File: src/rtl/operand_fetch_if.sv
// Bundle of the request, register-bank and result signals around operand_fetch.
// The slave modport is the fetch unit; the master modport is everything around it.
interface operand_fetch_if #(
  parameter int DATA_W = 32,
  parameter int ADDR_W = 5
);
  logic              in_valid;
  logic              in_ready;
  logic [ADDR_W-1:0] rs1;
  logic [ADDR_W-1:0] rs2;
  logic [ADDR_W-1:0] a1;
  logic [ADDR_W-1:0] a2;
  logic [DATA_W-1:0] rd1;
  logic [DATA_W-1:0] rd2;
  logic              wb_we;
  logic [ADDR_W-1:0] wb_addr;
  logic [DATA_W-1:0] wb_data;
  logic              out_valid;
  logic              out_ready;
  logic [DATA_W-1:0] op1;
  logic [DATA_W-1:0] op2;

  modport slave (
    input  in_valid, rs1, rs2, rd1, rd2, wb_we, wb_addr, wb_data, out_ready,
    output in_ready, a1, a2, out_valid, op1, op2
  );

  modport master (
    output in_valid, rs1, rs2, rd1, rd2, wb_we, wb_addr, wb_data, out_ready,
    input  in_ready, a1, a2, out_valid, op1, op2
  );
endinterface

File: src/rtl/operand_fetch.sv
// Two-cycle operand fetch: registered bank read plus write-port snooping so a
// result always reflects the newest architectural value of each source register.
module operand_fetch #(
  parameter int DATA_W = 32,
  parameter int ADDR_W = 5
) (
  input  logic                  clk,
  input  logic                  rst,
  operand_fetch_if.slave        bus
);

  typedef enum logic [1:0] {IDLE, READ, HOLD} state_t;

  state_t            state;
  state_t            state_next;
  logic              ready_c;
  logic              accept;
  logic [ADDR_W-1:0] rs1_q;
  logic [ADDR_W-1:0] rs2_q;
  logic              fwd1_valid;
  logic              fwd2_valid;
  logic [DATA_W-1:0] fwd1_data;
  logic [DATA_W-1:0] fwd2_data;
  logic [DATA_W-1:0] op1_q;
  logic [DATA_W-1:0] op2_q;

  // x0 is hard-wired, so a write to it is never a forwarding source.
  function automatic logic wb_hit(input logic we, input logic [ADDR_W-1:0] waddr,
                                  input logic [ADDR_W-1:0] idx);
    return we && (waddr == idx) && (idx != '0);
  endfunction

  function automatic logic [DATA_W-1:0] resolve(
    input logic [ADDR_W-1:0] idx,
    input logic              we,
    input logic [ADDR_W-1:0] waddr,
    input logic [DATA_W-1:0] wdata,
    input logic              fv,
    input logic [DATA_W-1:0] fd,
    input logic [DATA_W-1:0] rd
  );
    if (idx == '0)                 return '0;
    else if (wb_hit(we, waddr, idx)) return wdata;
    else if (fv)                   return fd;
    else                           return rd;
  endfunction

  always_comb begin
    state_next = state;
    ready_c    = 1'b0;
    case (state)
      IDLE: begin
        ready_c = 1'b1;
        if (bus.in_valid) state_next = READ;
      end
      READ: state_next = HOLD;
      HOLD: begin
        if (bus.out_ready) begin
          ready_c    = 1'b1;
          state_next = bus.in_valid ? READ : IDLE;
        end
      end
      default: state_next = IDLE;
    endcase
  end

  assign bus.in_ready  = ready_c & ~rst;
  assign accept        = bus.in_valid & bus.in_ready;
  assign bus.a1        = (state == READ) ? rs1_q : bus.rs1;
  assign bus.a2        = (state == READ) ? rs2_q : bus.rs2;
  assign bus.out_valid = (state == HOLD);
  assign bus.op1       = op1_q;
  assign bus.op2       = op2_q;

  // Stage boundary: accept edge captures indices and any same-edge write,
  // READ edge resolves operands, HOLD keeps them coherent with later writes.
  always_ff @(posedge clk) begin
    if (rst) begin
      state      <= IDLE;
      rs1_q      <= '0;
      rs2_q      <= '0;
      fwd1_valid <= 1'b0;
      fwd2_valid <= 1'b0;
      op1_q      <= '0;
      op2_q      <= '0;
    end else begin
      state <= state_next;
      if (accept) begin
        rs1_q      <= bus.rs1;
        rs2_q      <= bus.rs2;
        fwd1_valid <= wb_hit(bus.wb_we, bus.wb_addr, bus.rs1);
        fwd2_valid <= wb_hit(bus.wb_we, bus.wb_addr, bus.rs2);
      end
      if (state == READ) begin
        op1_q <= resolve(rs1_q, bus.wb_we, bus.wb_addr, bus.wb_data, fwd1_valid, fwd1_data, bus.rd1);
        op2_q <= resolve(rs2_q, bus.wb_we, bus.wb_addr, bus.wb_data, fwd2_valid, fwd2_data, bus.rd2);
      end else if (state == HOLD && !bus.out_ready) begin
        if (wb_hit(bus.wb_we, bus.wb_addr, rs1_q)) op1_q <= bus.wb_data;
        if (wb_hit(bus.wb_we, bus.wb_addr, rs2_q)) op2_q <= bus.wb_data;
      end
    end
  end

  // Forward data is only consulted when its valid bit is set, so it needs no reset.
  always_ff @(posedge clk) begin
    if (accept) begin
      fwd1_data <= bus.wb_data;
      fwd2_data <= bus.wb_data;
    end
  end

endmodule

File: src/flat_wrapper.sv
// flat-port wrapper written by rule: the top's interface ports become plain ports
module operand_fetch_flat 
#(
  parameter int DATA_W = 32,
  parameter int ADDR_W = 5
)
  (clk, rst, bus_in_valid, bus_rs1, bus_rs2, bus_rd1, bus_rd2, bus_wb_we, bus_wb_addr, bus_wb_data, bus_out_ready, bus_in_ready, bus_a1, bus_a2, bus_out_valid, bus_op1, bus_op2);
  operand_fetch_if #(.DATA_W(DATA_W), .ADDR_W(ADDR_W)) bus_i ();
  input  logic clk;
  input  logic rst;
  input wire logic [$bits(bus_i.in_valid)-1:0] bus_in_valid;
  input wire logic [$bits(bus_i.rs1)-1:0] bus_rs1;
  input wire logic [$bits(bus_i.rs2)-1:0] bus_rs2;
  input wire logic [$bits(bus_i.rd1)-1:0] bus_rd1;
  input wire logic [$bits(bus_i.rd2)-1:0] bus_rd2;
  input wire logic [$bits(bus_i.wb_we)-1:0] bus_wb_we;
  input wire logic [$bits(bus_i.wb_addr)-1:0] bus_wb_addr;
  input wire logic [$bits(bus_i.wb_data)-1:0] bus_wb_data;
  input wire logic [$bits(bus_i.out_ready)-1:0] bus_out_ready;
  output wire logic [$bits(bus_i.in_ready)-1:0] bus_in_ready;
  output wire logic [$bits(bus_i.a1)-1:0] bus_a1;
  output wire logic [$bits(bus_i.a2)-1:0] bus_a2;
  output wire logic [$bits(bus_i.out_valid)-1:0] bus_out_valid;
  output wire logic [$bits(bus_i.op1)-1:0] bus_op1;
  output wire logic [$bits(bus_i.op2)-1:0] bus_op2;
  assign bus_i.in_valid = bus_in_valid;
  assign bus_i.rs1 = bus_rs1;
  assign bus_i.rs2 = bus_rs2;
  assign bus_i.rd1 = bus_rd1;
  assign bus_i.rd2 = bus_rd2;
  assign bus_i.wb_we = bus_wb_we;
  assign bus_i.wb_addr = bus_wb_addr;
  assign bus_i.wb_data = bus_wb_data;
  assign bus_i.out_ready = bus_out_ready;
  assign bus_in_ready = bus_i.in_ready;
  assign bus_a1 = bus_i.a1;
  assign bus_a2 = bus_i.a2;
  assign bus_out_valid = bus_i.out_valid;
  assign bus_op1 = bus_i.op1;
  assign bus_op2 = bus_i.op2;
  operand_fetch #(.DATA_W(DATA_W), .ADDR_W(ADDR_W)) u_core (.clk(clk), .rst(rst), .bus(bus_i));
endmodule
File: config.mk
export PLATFORM = ihp-sg13g2
export DESIGN_NAME = operand_fetch_flat
export DESIGN_NICKNAME = d
export VERILOG_FILES = /design/src/rtl/operand_fetch_if.sv /design/src/rtl/operand_fetch.sv /design/src/flat_wrapper.sv
export SDC_FILE = /design/constraint.sdc
export NUM_CORES = 1
export LEC_CHECK = 0
export ABC_AREA = 1
export BUFFER_PORTS_ARGS = -buffer_cell sg13g2_buf_2
export CORE_MARGIN = 20
export CORE_UTILIZATION = 55
export CTS_CLUSTER_SIZE = 8
export DETAILED_ROUTE_END_ITERATION = 10
export HOLD_SLACK_MARGIN = 0.06
export PLACE_DENSITY_LB_ADDON = 0.12
export SYNTH_ARGS = -nofsm -noshare
export SYNTH_HDL_FRONTEND = slang
export SYNTH_SLANG_ARGS = --single-unit
File: constraint.sdc
create_clock -name clk -period 2.6 [get_ports clk]
set_input_delay 0 -clock clk [delete_from_list [all_inputs] [get_ports clk]]
set_output_delay 0 -clock clk [all_outputs]
set_load 0.05 [all_outputs]
==> flow_summary.json, run 1 <==
{
  "antenna_left": 0,
  "skew_ps": 6.17,
  "setup_violations": 0,
  "die_area_um2": 41600,
  "powerDensity_nw_per_um2": 262,
  "fillers": 1370,
  "min_period_ps": 1680,
  "ir_worst_vdd_mv": 9.68,
  "cp.required_ps": 2780,
  "tapCellCount": 0,
  "hold_class": "in2reg",
  "antenna_found_initial": 0,
  "timing.fmax_mhz": 597,
  "start_util_pct": 56.8,
  "rows": 42,
  "synth_seq_cells": 110,
  "grt-ovfl-total": 0,
  "avgViaCountPerCell": 5.39,
  "p_int_mw": 3.76,
  "drv_fanout": 1,
  "violations": "max-fanout violations",
  "wl_metal4_mm": 1.20,
  "io_buffers": 191,
  "dr.pass1.iters": 4,
  "relSlewSlack_pct": 85.8,
  "syn_inst": 1241,
  "avgSynthCellArea_um2": 11.9,
  "grt_max_degree": 17,
  "finalHoldViolCount": 0,
  "fin_total_pwr_mw": 4.89,
  "dr.first_iter.drc_count": 544,
  "gp_congestion": 0.574,
  "ios": 192,
  "wl_metal2_mm": 20.2,
  "synth_seq_area_share_pct": 36.5,
  "drv_cap": 0,
  "syn-cell-area_um2": 14800,
  "p_leak_nw": 555,
  "end_kind": "register",
  "grt_pass1_vias": 8702,
  "cts_setup_buffers": 0,
  "sw_frac_of_total_pct": 23.0,
  "dp_hpwl_mm": 30.4,
  "setup_tns_ps": 0,
  "ys.flop_type": "dfrbpq_1",
  "wl_metal3_mm": 16.5,
  "synth_top_area_share_pct": 36.5,
  "critPathArrivalTime_ps": 1860,
  "insertedDiodeCount": 0,
  "wl_per_cell_um": 23.2,
  "combPwrFrac_pct": 18.5,
  "seqPwrFrac_pct": 52.5,
  "ys_types": 24,
  "grt_pass1_wl_mm": 58.7,
  "clkTransAtPathRegs_ps": 30,
  "synthMostInstantiatedCell": "nand2_1",
  "rsz0062_at_grt": "no",
  "fin_ws_ps": 924,
  "p_switching_mw": 1.12,
  "cts_tree": "done",
  "dieWidth_um": 204,
  "yosys-top-cells-area": "dfrbpq_1 (36%), nand2_1 (14%), nand3_1 (12%), nor2b_1 (7.9%), nor2_1 (6.6%)",
  "clk_latency_ps": 300,
  "finalNetCount": 1747,
  "fin_crit_sh_pct": 64.4,
  "outcome": "finished with violations",
  "num_vias": 8794,
  "finalMaxSlewViolations": 0,
  "root_buffer": "buf_8",
  "area_growth_pct": 26.2,
  "cts.sinks": 110,
  "start_kind": "register",
  "yosysWarningCount": 1,
  "clock_path_buffers": 2,
  "place_ws_ps": 985,
  "htree_num_levels": 4,
  "tightest_slew_ps": 357,
  "die_y_um": 204,
  "routed_wirelength_mm": 37.9,
  "regToRegSetupSlack_ps": 920,
  "cts_made_buffers": 17,
  "core_region_area_um2": 26000,
  "worstSetupPathType": "reg2reg",
  "yosys-top-cells-count": "nand2_1 (286), nand3_1 (200), nor2_1 (134)",
  "final_layout_size_suffix_gt1_share_pct": 14.0,
  "critPathMaxFanout": 8,
  "drc": 0,
  "grt_usage_pct": 12.1,
  "p_clk_share_pct": 28.9,
  "yosys.area.top_type": "dfrbpq_1"
}
==> final timing paths <==
kind	startpoint	endpoint	depth (start not counted)
max reg2reg	u_core.rs2_q[2]	u_core.bus.op2[29]	10
max	u_core.rs2_q[2]	u_core.bus.op2[29]	10
min reg2reg	u_core.fwd2_data[0]	u_core.fwd2_data[0]	2
min	bus_rd2[0]	u_core.bus.op2[0]	7
==> placed cells by master, fill, tap and decap left out <==
master / Yosys / layout
nor2_2: 8 / 8
nand2_1: 286 / 286
a22oi_1: 1 / 1
buf_2: 24 / 194
o21ai_1: 59 / 59
xnor2_1: 11 / 11
nand2b_1: 1 / 1
dlygate4sd3_1: 0 / 49
nor4_1: 1 / 1
xor2_1: 1 / 1
inv_2: 4 / 4
inv_1: 111 / 113
dfrbpq_1: 110 / 110
buf_16: 0 / 16
nor2_1: 134 / 134
buf_1: 48 / 119
buf_8: 15 / 1
tiehi: 1 / 110
and2_1: 2 / 2
nand4_1: 1 / 1
a21oi_1: 75 / 75
nand2_2: 5 / 5
nor2b_1: 129 / 129
nor3_1: 1 / 1
nand3_1: 200 / 200
==> routing by layer <==
metal,vias up,track usage [%],share of wire [%]
Metal5,-,0,0
Metal4,0,0,3.2
Metal3,228,18.6,43
Metal2,3915,31.3,53
Metal1,4651,-,-
==> what timing repair did <==
action / CTS / global route
endpoints found under the hold margin: 107 / 0
setup endpoints to repair: 0 / 0
resized for setup: 0 / 0
hold buffers: 49 / 0
==> per-stage QoR <==
stage	cells	util, %	cell area (µm²)	hold WS, ps
global placement	1563	65.7	17100	217
CTS	1631	71.7	18600	75.3
global route	1631	71.7	18600	106
detailed placement	1563	65.7	17100	220
floorplan	1350	-	15600	135
finish	1631	71.7	18600	107
==> critical path, stage by stage (launching register included) <==
cell	delay, ps
dfrbpq_1	220
inv_1	70
nand2_1	40
nand3_1	110
nor2_2	160
nand3_1	330
buf_1	230
buf_1	180
nand3_1	60
nand2_1	80
nor2_1	70
==> power groups by stage <==
| stage | combinational (mW) | sequential [mW] | clock [mW] |
|---|---|---|---|
| after CTS | 0.894 | 2.57 | 1.43 |
| after floorplan | 0.493 | 2.68 | 0 |
| after detailed placement | 0.840 | 2.59 | 0 |
| final | 0.906 | 2.57 | 1.41 |
| after global placement | 0.828 | 2.58 | 0 |
| after global routing | 0.991 | 2.58 | 1.49 |
==> layout make-up <==
class / count / area (µm²) / area share (%)
clock buffer: 17 / 749 / 4.02
tie: 110 / 798 / 4.28
clock inverter: 2 / 10.9 / 0.0584
sequential: 110 / 5390 / 28.9
timing repair buffer: 362 / 3420 / 18.4
inverter: 115 / 633 / 3.40
multi-input combinational: 915 / 7630 / 41.0
==> cells by family after synthesis <==
| kind of cell | Yosys count | share of synthesized area [%] |
|---|---|---|
| xor gates and xnor gates | 12 | 1.18 |
| other | 1 | 0.0491 |
| AOI/OAI and AO/OA | 135 | 8.30 |
| DFF | 110 | 36.5 |
| and+or+nand+nor | 768 | 42.2 |
| buffers and inverters | 215 | 11.8 |
==> flip-flops by register name, indices dropped and copies added (netlist names) <==
register and count:
u_core.bus.op1 32, u_core.bus.op2 32, u_core.fwd2_data 32, u_core.rs1_q 5, u_core.rs2_q 5, u_core.state 2
u_core.fwd1_valid 1, u_core.fwd2_valid 1
(Power assumes the default switching activity.)
==> inputs of run 2 (changes only) <==
clock period = 1.7 ns   (was 2.6 ns; I/O delays follow)
==> flow_summary.json, run 2 (synthesized netlist as in run 1, its figures left out) <==
{
  "area_growth_pct": 27.5,
  "drc": 0,
  "grt_usage_pct": 12.0,
  "rows": 42,
  "layout_common_cells": "nand2_1 (286), buf_2 (205), nand3_1 (200)",
  "cp.required_ps": 1700,
  "cp_common_cell": "buf_1",
  "clk_latency_ps": 300,
  "skew_ps": 3.14,
  "p_leak_nw": 541,
  "start_kind": "register",
  "ios": 192,
  "min_period_ps": 1510,
  "die_y_um": 204,
  "utilization_pct": 72.5,
  "grt_pass1_wl_mm": 57.9,
  "cpPeakStageDelay_ps": 220,
  "hold_start": "bus_in_valid",
  "reg2reg_from": "u_core.state[0]",
  "routed_wirelength_mm": 38.2,
  "setup_violations": 0,
  "gp_congestion": 0.579,
  "setup_tns_ps": 0,
  "cts_resized": 0,
  "clkTransAtPathRegs_ps": 30,
  "drv_cap": 0,
  "end_kind": "output port",
  "violations": "max-fanout violations",
  "avgViaCountPerCell": 5.39,
  "dp_hpwl_mm": 30.7,
  "hold_class": "in2reg",
  "worstSetupPathType": "reg2out",
  "drv_fanout": 1,
  "outcome": "finished with violations",
  "layout_commonest_cell": "nand2_1",
  "tapCellCount": 0,
  "finalNetCount": 1767,
  "tightest_slew_ps": 258,
  "insertedDiodeCount": 0,
  "fillers": 1377,
  "wl_per_cell_um": 23.1,
  "crit_chain": "nand2_2 -> buf_1 -> buf_1 -> buf_1 -> nand2_1 -> o21ai_1 -> buf_2",
  "io_buffers": 191,
  "htree_num_levels": 4,
  "fin_crit_sh_pct": 89.1,
  "critPathMaxFanout": 8,
  "die_area_um2": 41600,
  "grt-ovfl-total": 0,
  "core_region_area_um2": 26000,
  "rsz0062_at_grt": "no",
  "ir_worst_vdd_mv": 13.0,
  "cp-startpoint": "u_core.state[0]",
  "dieWidth_um": 204,
  "start_util_pct": 56.8,
  "dr.first_iter.drc_count": 534,
  "relSlewSlack_pct": 89.7,
  "finalHoldViolCount": 0,
  "grt_max_degree": 17,
  "cts.sinks": 110,
  "powerDensity_nw_per_um2": 398,
  "antenna_left": 0,
  "cpMaxStageDelayCell": "dfrbpq_1",
  "grt_pass1_vias": 8694,
  "cts_made_buffers": 17,
  "cts_tree": "done",
  "final_layout_size_suffix_gt1_share_pct": 14.7,
  "critPathArrivalTime_ps": 1510,
  "finalMaxSlewViolations": 0,
  "dr.pass1.iters": 5,
  "antenna_found_initial": 0,
  "num_vias": 8904,
  "root_buffer": "buf_8",
  "clock_path_buffers": 2,
  "timing.fmax_mhz": 660
}
[run 2: changes by cell type in the layout (fill, tap and decap cells not counted), sizes merged]
| cell | delta |
|---|---|
| buf | +21 |
| dlygate4sd3 | -1 |
[run 2: worst paths after layout]
path | slack [ps] | end | cells past startpoint
setup / recovery | 190 | bus_a2[2] | 7
hold / removal | 70 | u_core.state[0] | 3
setup reg to reg | 260 | u_core.fwd1_valid | 7
hold reg to reg | 310 | u_core.fwd2_data[20] | 2
[run 2: final cells by class]
type / instances / area, µm² / share of cell area (%)
repair buffers: 382 / 3620 / 19.2
multi-input cells: 915 / 7630 / 40.5
inverters: 115 / 633 / 3.36
tie cells: 110 / 798 / 4.24
clock buffers: 17 / 749 / 3.98
flip-flops and latches: 110 / 5390 / 28.6
clock inverters: 2 / 10.9 / 0.0578
[run 2: stage by stage]
stage	hold WS [ps]	area, µm²	std cells	setup WS (ps)	total power [mW]
after floorplan	135	15600	1350	553	4.86
after detailed placement	226	17300	1584	308	5.27
after global routing	76.1	18800	1651	82.6	7.75
after global placement	220	17300	1583	339	5.24
after CTS	70.0	18800	1651	178	7.50
final	72.4	18800	1651	185	7.49
[run 2: critical path, delay by kind of cell (launching register included)]
kind                   cells  cell delay (ps)
buffers and inverters      4              720
flip-flops                 1              220
AND/OR/NAND/NOR            2              200
AO/OA/AOI/OAI              1               70
[run 2: where the power goes]
part | switching (mW) | internal [mW] | total, mW
clock network | 0.752 | 1.41 | 2.16
logic | 0.853 | 0.539 | 1.39
registers | 0.116 | 3.81 | 3.93
[run 2: what timing repair did]
action / CTS / global route
setup endpoints to repair: 0 / 0
endpoints found under the hold margin: 106 / 0
setup buffers: 0 / 0
hold buffers: 48 / 0
[run 2: layer usage]
metal | up-vias | global-route usage, % | wire [µm]
Metal5 | - | 0 | 0
Metal4 | 0 | 0.148 | 1800
Metal3 | 303 | 18.8 | 16800
Metal2 | 3894 | 30.4 | 19600
Metal1 | 4707 | - | -
